**src/rtl/imem_loader.sv**
```systemverilog
// Instruction-memory loader: pulls 32-bit words from a valid/ready source and
// writes them big-endian, one byte per cycle, starting at a word-aligned base.
module imem_loader #(
  parameter int DEPTH = 16384
) (
  input  logic        clk,
  input  logic        rst_n,
  input  logic        start,
  input  logic [31:0] base_addr,
  input  logic [15:0] word_count,
  input  logic        in_valid,
  input  logic [31:0] in_data,
  output logic        in_ready,
  output logic        mem_we,
  output logic [31:0] mem_addr,
  output logic [7:0]  mem_wdata,
  output logic        busy,
  output logic        done,
  output logic        err
);

  typedef enum logic [1:0] {IDLE, FETCH, WRITE, FIN} state_t;

  localparam logic [31:0] LIMIT = 32'(DEPTH - 4);

  state_t      state;
  logic [31:0] cur_addr;
  logic [31:0] word;
  logic [15:0] count;
  logic [15:0] words_done;
  logic [1:0]  idx;

  function automatic logic [7:0] pick_byte(input logic [31:0] w, input logic [1:0] i);
    logic [7:0] b;
    case (i)
      2'd0:    b = w[31:24];
      2'd1:    b = w[23:16];
      2'd2:    b = w[15:8];
      default: b = w[7:0];
    endcase
    return b;
  endfunction

  function automatic logic in_range(input logic [31:0] addr);
    return (addr <= LIMIT);
  endfunction

  // Session FSM; in_ready is registered with the bound check already applied,
  // so a FETCH entered with in_ready low means the next word would overrun.
  always_ff @(posedge clk) begin
    if (!rst_n) begin
      state      <= IDLE;
      cur_addr   <= 32'd0;
      word       <= 32'd0;
      count      <= 16'd0;
      words_done <= 16'd0;
      idx        <= 2'd0;
      in_ready   <= 1'b0;
      mem_we     <= 1'b0;
      mem_addr   <= 32'd0;
      mem_wdata  <= 8'd0;
      busy       <= 1'b0;
      done       <= 1'b0;
      err        <= 1'b0;
    end else begin
      done <= 1'b0;
      case (state)
        IDLE: begin
          in_ready <= 1'b0;
          mem_we   <= 1'b0;
          if (start) begin
            count      <= word_count;
            cur_addr   <= base_addr;
            words_done <= 16'd0;
            idx        <= 2'd0;
            err        <= 1'b0;
            if (base_addr[1:0] != 2'b00) begin
              err  <= 1'b1;
              busy <= 1'b0;
            end else if (word_count == 16'd0) begin
              busy  <= 1'b0;
              done  <= 1'b1;
              state <= FIN;
            end else begin
              busy     <= 1'b1;
              in_ready <= in_range(base_addr);
              state    <= FETCH;
            end
          end
        end
        FETCH: begin
          if (!in_ready) begin
            err   <= 1'b1;
            busy  <= 1'b0;
            state <= IDLE;
          end else if (in_valid) begin
            word      <= in_data;
            in_ready  <= 1'b0;
            mem_we    <= 1'b1;
            mem_addr  <= cur_addr;
            mem_wdata <= in_data[31:24];
            idx       <= 2'd0;
            state     <= WRITE;
          end
        end
        WRITE: begin
          if (idx == 2'd3) begin
            mem_we     <= 1'b0;
            cur_addr   <= cur_addr + 32'd4;
            words_done <= words_done + 16'd1;
            if (words_done + 16'd1 == count) begin
              busy  <= 1'b0;
              done  <= 1'b1;
              state <= FIN;
            end else begin
              in_ready <= in_range(cur_addr + 32'd4);
              state    <= FETCH;
            end
          end else begin
            idx       <= idx + 2'd1;
            mem_addr  <= cur_addr + {30'd0, idx + 2'd1};
            mem_wdata <= pick_byte(word, idx + 2'd1);
          end
        end
        FIN: begin
          state <= IDLE;
        end
        default: begin
          state <= IDLE;
        end
      endcase
    end
  end

endmodule

```
**config.mk**
```make
export PLATFORM = ihp-sg13g2
export DESIGN_NAME = imem_loader
export DESIGN_NICKNAME = d
export VERILOG_FILES = /design/src/rtl/imem_loader.sv
export SDC_FILE = /design/constraint.sdc
export NUM_CORES = 1
export LEC_CHECK = 0
export ABC_AREA = 0
export ABC_CLOCK_PERIOD_IN_PS = 1900
export BUFFER_PORTS_ARGS = -buffer_cell sg13g2_buf_2
export CORE_UTILIZATION = 46
export CTS_BUF_LIST = sg13g2_buf_16
export DETAILED_ROUTE_END_ITERATION = 10
export PLACE_DENSITY_LB_ADDON = 0.15
export SLEW_MARGIN = 20
export SYNTH_ARGS = -nofsm -noshare
export SYNTH_HDL_FRONTEND = slang
export SYNTH_SLANG_ARGS = --single-unit
```
**constraint.sdc**
```tcl
create_clock -name clk -period 1.9 [get_ports clk]
set_clock_uncertainty 0.1 [all_clocks]
set_input_delay 0.285 -clock clk [delete_from_list [all_inputs] [get_ports clk]]
set_output_delay 0.285 -clock clk [all_outputs]
set_load 0.03 [all_outputs]
```
==> results.tsv, run 1 <==
metric	value	unit
h-tree-depth	5	
synth_most_common_cell	dfrbpq_1	
leakagePower	989	nW
dpl_worst_slack	0.0709	ns
critPathLaunchType	flop	
critPathCaptureType	flop	
power_frac_comb	0.039	
reg2reg_depth	8	
antenna_found_initial	0	
min_from	rst_n	
antennaDiodeCount	0	
whs	0.0716	ns
p_int	8.12	mW
io_buffers	128	
tns	0	ns
drive_gt1_frac	0.137	
gp_congestion	0.502	
die_w	223	microns
fmax	550	MHz
crit_required	1.95	ns
final_core_util	0.598	
cts_hold_buf	0	
fin_area	20700	sq um
via_per_inst	5.63	
crit_chain	nand4_1, buf_2, or4_1, nor4_2, nand4_1, a221oi_1, a221oi_1, a221oi_1	
io_pins	129	
ys_seq_area_frac	0.439	
yosysWarnings	1	
avgSynthCellArea	14.8	sq um
final.period_utilization	0.957	
synth_top_area_frac	0.439	
clkLatencyLatePin	0.29	ns
min_period	1.82	ns
dr.pass1.iters	4	
rows	49	
area_delta_synth_final	28.1	%
worstSetupPathType	reg -> reg	
wl_metal2	18100	microns
slowest_stage	or4_1	
clkTransAtPathRegs	0.02	ns
ys_seq_elements	145	
synth_area	16200	sq um
ys.flop_type	dfrbpq_1	
wl	34500	microns
ant_nets	0	
slew_headroom	0.828	
grtUsageTotal	0.0930	
taps	0	
p_seq_frac	0.437	
wire_per_inst	23.7	microns
core	34700	sq um
yosysUniqueCellTypes	35	
overflow	0	
switchingPower	1.61	mW
die_y	223	microns
p_sw_frac	0.165	
clk_path_buf_depth	3	
setup_viol	0	
tritoncts	built	
syn-instance-count	1096	
max-cap-violations	0	
first_global_vias	8419	
initial_core_util	0.467	
final_nets	1526	
fanout_violations	1	
status	complete, but fails checks	
hp-class	in -> reg	
r2r_end	in_ready	
r2r-start	cur_addr[11]	
dp_hpwl	26600	microns
worstSetupEndpoint	in_ready	
critPathMaxStageDelay	0.24	ns
clock_sinks	145	
hold_viol_final	0	
clockPowerShare	0.524	
synth_commonest_cells	145 x dfrbpq_1, 144 x nand2_1, 106 x nor2_1	
cts_buffers	49	
crit_arrival	1.86	ns
yosys-top-cells-area	dfrbpq_1 44%, nand2_1 6.5%, a21oi_1 5.7%, o21ai_1 5.3%, nor2_1 4.8%	
slew_viol_final	0	
grt_pass1_wl	54000	microns
vias	8198	
worstPathMaxFanout	6	
yosysTopAreaCell	dfrbpq_1	
die-area	49600	sq um
crit_start	cur_addr[11]	
vdd_drop_max	0.0129	V
drt_iter0_markers	393	
setup_ws	0.0819	ns
cp_common_cell	a221oi_1	
root_buffer	buf_16	
drc	0	
failed_checks	fanout limit	
powerDensity	469	nW/um^2
dr_wl_metal4	959	microns
worstMarginPinSlew	0.432	ns
place_area	18400	sq um
grt_max_degree	17	
route.metal3.wl	15500	microns
rrSetupSlack	0.08	ns
-- worst max-delay path: cells and delay by family, from the launching register on --
family	cells	cell delay (ns)
AO/OA/AOI/OAI	3	0.54
buffers and inverters	1	0.11
AND/OR/NAND/NOR	4	0.71
flip-flops	1	0.23
-- final cells by class --
class                           count  area (sq um)
Clock buffer                       49          2220
Tie cell                          145          1050
Sequential cell                   145          7110
Fill cell                        1905         13900
Multi-Input combinational cell    804          7880
Clock inverter                     15          81.6
Timing Repair Buffer              269          2250
Inverter                           28           152
-- power by group through the flow --
stage	sequential [mW]	combinational, mW	clock, mW
final	4.26	0.379	5.10
after global routing	4.26	0.426	5.29
after CTS	4.25	0.374	5.15
after detailed placement	4.28	0.372	0
after global placement	4.28	0.370	0
after floorplan	4.26	0.262	0
-- repair_timing --
action | CTS | global route
resized for setup | 0 | 3
hold endpoints to repair | 0 | 0
setup buffers | 0 | 6
setup endpoints to repair | 0 | 6
-- flip-flops by register name, summed over array words and instances (netlist names), 2 cells and up --
register and cells:
cur_addr 32, mem_addr 32, word 32, count 16
words_done 16, mem_wdata 8, idx 2, state 2
-- per-layer routing --
| metal | share of wire | GRT usage | up-vias |
|---|---|---|---|
| Metal5 | 0 | 0 | - |
| Metal4 | 0.028 | 0.000887 | 0 |
| Metal3 | 0.45 | 0.150 | 161 |
| Metal2 | 0.52 | 0.229 | 3625 |
| Metal1 | - | - | 4412 |
-- worst min-delay path by stage --
stage | slack, ns | cells after the start | end
final | 0.07 | 2 | mem_addr[5]
after global routing | 0.05 | 3 | word[22]
after CTS | 0.05 | 3 | word[22]
after detailed placement | 0.19 | 2 | busy
after global placement | 0.19 | 2 | busy
after floorplan | 0.17 | 1 | words_done[3]
-- kinds of logic after synthesis --
| family | share of synthesized area |
|---|---|
| xor gates and xnor gates | 0.0439 |
| DFF | 0.439 |
| and+or+nand+nor | 0.258 |
| buffers and inverters | 0.0747 |
| muxes | 0.0311 |
| other | 0.000448 |
| AOI/OAI and AO/OA | 0.153 |
-- cells in the final DEF, fill, tap and decap left out, types with 3 or more instances in the layout --
master	synthesis	final
nor2_1	106	106
dfrbpq_1	145	144
or2_1	6	6
xnor2_1	34	34
nand2_1	144	144
and2_1	30	30
xor2_1	15	15
and3_1	4	4
a221oi_1	6	6
tiehi	1	145
nor4_1	13	13
buf_16	0	49
mux2_1	11	11
nand4_1	18	18
mux4_1	8	8
nor2b_1	7	7
a21oi_1	102	102
a22oi_1	42	42
nand3b_1	8	8
o21ai_1	94	94
or3_1	6	6
or4_1	3	3
and4_1	9	8
buf_4	7	3
inv_1	28	43
nand2b_1	68	68
buf_2	20	134
nor3_1	18	18
a21o_1	13	13
buf_1	84	130
nand3_1	29	29
nor4_2	6	6
-- metrics by stage --
stage,power (mW),std cells
after floorplan,4.52,1240
after global placement,4.65,1385
after detailed placement,4.66,1385
after CTS,9.78,1449
after global routing,9.98,1455
final,9.73,1455
Note: power is estimated with default switching activity, not from simulation.
==> run 2, diff against run 1 <==
ABC_CLOCK_PERIOD_IN_PS = 1700   (was 1900)
clock period = 1.7 ns   (was 1.9 ns; I/O delays follow)
==> results.tsv, run 2 (synthesis results as in run 1) <==
metric	value	unit	change
status	complete, but fails checks		
failed_checks	fanout limit		
hold_viol_final	0		unchanged
fin_cells	1518		+4.3%
whs_endpoint	word[20]		
r2r_end	in_ready		
final_core_util	0.614		+0.0159
rrSetupSlack	0.05	ns	-0.03 ns
worstSetupPathType	reg -> reg		
fmax	607	MHz	+10%
critPathLaunchType	flop		
ant_nets	0		unchanged
n_fill_cell	1901		-0.21%
die-area	49600	sq um	unchanged
dp_hpwl	27200	microns	+2.2%
crit_start	words_done[0]		
overflow	0		unchanged
reg2reg_depth	9		+1
slew_viol_final	0		unchanged
clk_path_buf_depth	3		unchanged
drt_iter0_markers	420		+6.9%
dr.pass1.iters	4		unchanged
clock_sinks	145		unchanged
worstPathMaxFanout	7		+1
hp-class	in -> reg		
min_from	in_data[20]		
h-tree-depth	5		unchanged
clkTransAtPathRegs	0.02	ns	about the same
final_common_cell	buf_1		
dp_cells	1436		+3.7%
taps	0		unchanged
antennaDiodeCount	0		unchanged
whs	0.0417	ns	-0.0298 ns
slew_headroom	0.888		+0.0599
critPathCaptureType	flop		
initial_core_util	0.467		unchanged
worstMarginPinSlew	0.282	ns	-0.150 ns
crit_arrival	1.69	ns	-0.17 ns
crit_required	1.74	ns	-0.21 ns
core	34700	sq um	unchanged
vdd_drop_max	0.0132	V	+2.1%
layout_common_cells	178 x buf_1, 147 x buf_2, 145 x tiehi, 143 x nand2_1, 139 x dfrbpq_1		
first_global_vias	8627		+2.5%
seq_area	7110	sq um	+0.13%
io_pins	129		unchanged
largestRegisters	cur_addr: 32 flops, mem_addr: 32 flops, word: 32 flops		
powerDensity	511	nW/um^2	+8.8%
root_buffer	buf_16		
rsz0062_at_grt	yes		
r2r-start	words_done[0]		
tritoncts	built		
grt_max_degree	17		unchanged
grtUsageTotal	0.0937		+0.000688
wire_per_inst	23.0	microns	-2.8%
clkLatencyLatePin	0.29	ns	about the same
min_period	1.65	ns	-0.169 ns
final_nets	1589		+4.1%
gp_congestion	0.505		+0.60%
grt_pass1_wl	54300	microns	+0.65%
area_delta_synth_final	31.5	%	
hold_path_depth	3		+1
cts_buffers	49		unchanged
io_buffers	128		unchanged
wl	35000	microns	+1.4%
fanout_violations	1		unchanged
leakagePower	956	nW	-3.3%
setup_viol	0		unchanged
antenna_found_initial	0		unchanged
die_y	223	microns	unchanged
drive_gt1_frac	0.148		+0.0101
die_w	223	microns	unchanged
final.period_utilization	0.970		+0.0130
rows	49		unchanged
finalPower	10.9	mW	+12%
multiInputGateArea	7910	sq um	+0.37%
via_per_inst	5.54		-1.6%
vias	8416		+2.7%
drc	0		unchanged
max-cap-violations	0		unchanged
## run 2: cell count changes in the layout (fill, tap and decap cells not counted), moves of 2 or more
cell | before | now
buf_1 | 130 | 178
buf_2 | 134 | 147
dfrbpq_1 | 144 | 139
dfrbpq_2 | 1 | 6
nor3_1 | 18 | 15
nor3_2 | 2 | 5
buf_8 | 2 | 4
## run 2: critical path, stage by stage, from the launching register on
cell,delay (ns)
dfrbpq_2,0.18
nand4_1,0.13
buf_4,0.13
nor3_2,0.16
xnor2_1,0.13
and4_1,0.19
nand4_1,0.12
buf_2,0.13
or2_1,0.11
a221oi_1,0.12
## run 2: layout make-up
type / instances / area share
flip-flops and latches: 145 / 0.334
inverters: 28 / 0.00716
repair buffers: 332 / 0.130
clock inverters: 15 / 0.00383
clock buffers: 49 / 0.104
multi-input cells: 804 / 0.371
tie cells: 145 / 0.0494
## run 2: layer usage
metal | up-vias | wire (microns) | track usage
Metal1 | 4536 | - | -
Metal2 | 3675 | 18600 | 0.232
Metal3 | 203 | 15200 | 0.150
Metal4 | 2 | 1110 | 0.000532
Metal5 | - | 27 | 0
## run 2: how the worst max path moves through the flow
stage | endpoint | cells past startpoint | slack [ns]
floorplan | in_ready | 10 | 0.002
global placement | in_ready | 9 | 0.03
detailed placement | in_ready | 9 | 0.003
CTS | in_ready | 9 | 0.007
global route | in_ready | 7 | -0.07
finish | in_ready | 9 | 0.05
## run 2: power by group
part,switching [mW],internal [mW]
Combinational,0.267,0.184
Clock,1.48,4.20
Sequential,0.0362,4.71
## run 2: timing repair
| item | 4_1_cts | 5_1_grt |
|---|---|---|
| cloned | 0 | 0 |
| setup buffers | 1 | 17 |
| resized for setup | 2 | 15 |
| pin swaps | 1 | 19 |
| hold buffers | 0 | 0 |
| setup endpoints to repair | 1 | 31 |
## run 2: per-stage QoR
stage	setup WS [ns]	area, sq um	setup TNS, ns
6_report	0.0512	21300	0
5_1_grt	-0.0655	21300	-0.185
4_1_cts	0.00745	21100	0
3_5_place_dp	0.00305	18800	0
3_3_place_gp	0.0344	18800	0
2_1_floorplan	0.00201	17200	0
==> run 3, diff against run 2 <==
ABC_CLOCK_PERIOD_IN_PS = 2060   (was 1700)
PLACE_DENSITY = 0.78   (was unset)
PLACE_DENSITY_LB_ADDON = unset   (was 0.15)
clock period = 2.06 ns   (was 1.7 ns; I/O delays follow)
==> results.tsv, run 3 (synthesis results as in run 1) <==
metric	value	unit	change
ant_nets	0		unchanged
final.period_utilization	0.919		-0.0512
wire_per_inst	24.0	microns	+4.3%
crit_required	2.11	ns	+0.37 ns
leakagePower	1010	nW	+5.2%
slew_viol_final	0		unchanged
via_per_inst	5.70		+2.8%
largestRegisters	cur_addr: 32 flops, mem_addr: 32 flops, word: 32 flops		
tns	0	ns	unchanged
clkTransAtPathRegs	0.02	ns	about the same
die_y	223	microns	unchanged
tritoncts	built		
final_nets	1505		-5.3%
cts_hold_buf	0		unchanged
dp_hpwl	26200	microns	-3.6%
vias	8174		-2.9%
max-cap-violations	0		unchanged
worstMarginPinSlew	0.428	ns	+0.146 ns
postCtsSetupRepairBufs	0		-1
root_buffer	buf_16		
dr.pass1.iters	4		unchanged
failed_checks	fanout limit		
fin_cells	1434		-5.5%
cts_buffers	49		unchanged
r2r_end	in_ready		
setup_viol	0		unchanged
cts_resized	0		-2
min_from	rst_n		
whs_endpoint	mem_addr[3]		
die_w	223	microns	unchanged
hp-class	in -> reg		
r2r-start	cur_addr[10]		
io_buffers	128		unchanged
die-area	49600	sq um	unchanged
dp_cells	1370		-4.6%
min_period	1.89	ns	+0.244 ns
critPathLaunchType	flop		
crit_start	cur_addr[10]		
antennaDiodeCount	0		unchanged
slew_headroom	0.829		-0.0583
initial_core_util	0.467		unchanged
io_pins	129		unchanged
layout_common_cells	145 x dfrbpq_1, 145 x tiehi, 144 x nand2_1, 135 x buf_2, 112 x buf_1		
critPathCaptureType	flop		
grtUsageTotal	0.0922		-0.00147
core	34700	sq um	unchanged
rows	49		unchanged
drive_gt1_frac	0.136		-0.0116
worstSetupPathType	reg -> reg		
antenna_found_initial	0		unchanged
gp_congestion	0.549		+8.6%
grt_pass1_wl	53700	microns	-1.2%
overflow	0		unchanged
h-tree-depth	5		unchanged
fmax	528	MHz	-13%
hold_path_depth	2		-1
rsz0062_at_grt	no		
clk_path_buf_depth	3		unchanged
powerDensity	436	nW/um^2	-15%
n_fill_cell	1883		-0.95%
reg2reg_depth	7		-2
first_global_vias	8297		-3.8%
whs	0.0938	ns	+0.0521 ns
drc	0		unchanged
clkLatencyLatePin	0.29	ns	about the same
wl	34500	microns	-1.5%
grt_max_degree	17		unchanged
taps	0		unchanged
clock_sinks	145		unchanged
setup_ws	0.168	ns	+0.116 ns
worstPathMaxFanout	8		+1
rrSetupSlack	0.17	ns	+0.12 ns
vdd_drop_max	0.00902	V	-31%
crit_arrival	1.94	ns	+0.25 ns
drt_iter0_markers	465		+11%
finalPower	8.95	mW	-18%
dpl_worst_slack	0.199	ns	+0.196 ns
hold_viol_final	0		unchanged
area_delta_synth_final	26.8	%	
fanout_violations	1		unchanged
status	complete, but fails checks		
-- run 3: cell type report --
type                       instances  area (sq um)  share of cell area
timing repair buffer             248          2050              0.0999
inverter                          28           152             0.00742
clock inverter                    15          81.6             0.00397
sequential                       145          7100               0.346
tie                              145          1050              0.0512
multi-input combinational        804          7880               0.383
clock buffer                      49          2220               0.108
-- run 3: metrics by stage --
step           cell area, sq um   util
6_report                  20500  0.592
5_1_grt                   20500  0.592
4_1_cts                   20500  0.592
3_5_place_dp              18200  0.526
3_3_place_gp              18200  0.526
2_1_floorplan             17200      -
-- run 3: power by group --
part           internal [mW]  switching (mW)
clock network           3.46            1.21
logic                  0.140           0.201
registers               3.88          0.0466
total                   7.49            1.46
-- run 3: per-layer routing --
| metal | wire [microns] | share of wire | up-vias | GRT usage |
|---|---|---|---|---|
| Metal1 | - | - | 4364 | - |
| Metal2 | 18300 | 0.53 | 3637 | 0.228 |
| Metal4 | 809 | 0.023 | 0 | 0.000798 |
| Metal5 | 0 | 0 | - | 0 |
| Metal3 | 15400 | 0.45 | 173 | 0.148 |
-- run 3: worst max path at each step --
stage,depth (start not counted),to,slack [ns]
2_1_floorplan,10,in_ready,0.36
4_1_cts,7,in_ready,0.19
6_report,7,in_ready,0.17
3_3_place_gp,9,state[1],0.24
5_1_grt,9,state[1],0.03
3_5_place_dp,7,in_ready,0.20
-- run 3: worst max-delay path: stages, from the launching register on --
cell and delay [ns]:
dfrbpq_1 0.26, nand4_1 0.24, or4_1 0.28, nor4_2 0.17
nand4_1 0.15, a221oi_1 0.22, a221oi_1 0.16, a221oi_1 0.16
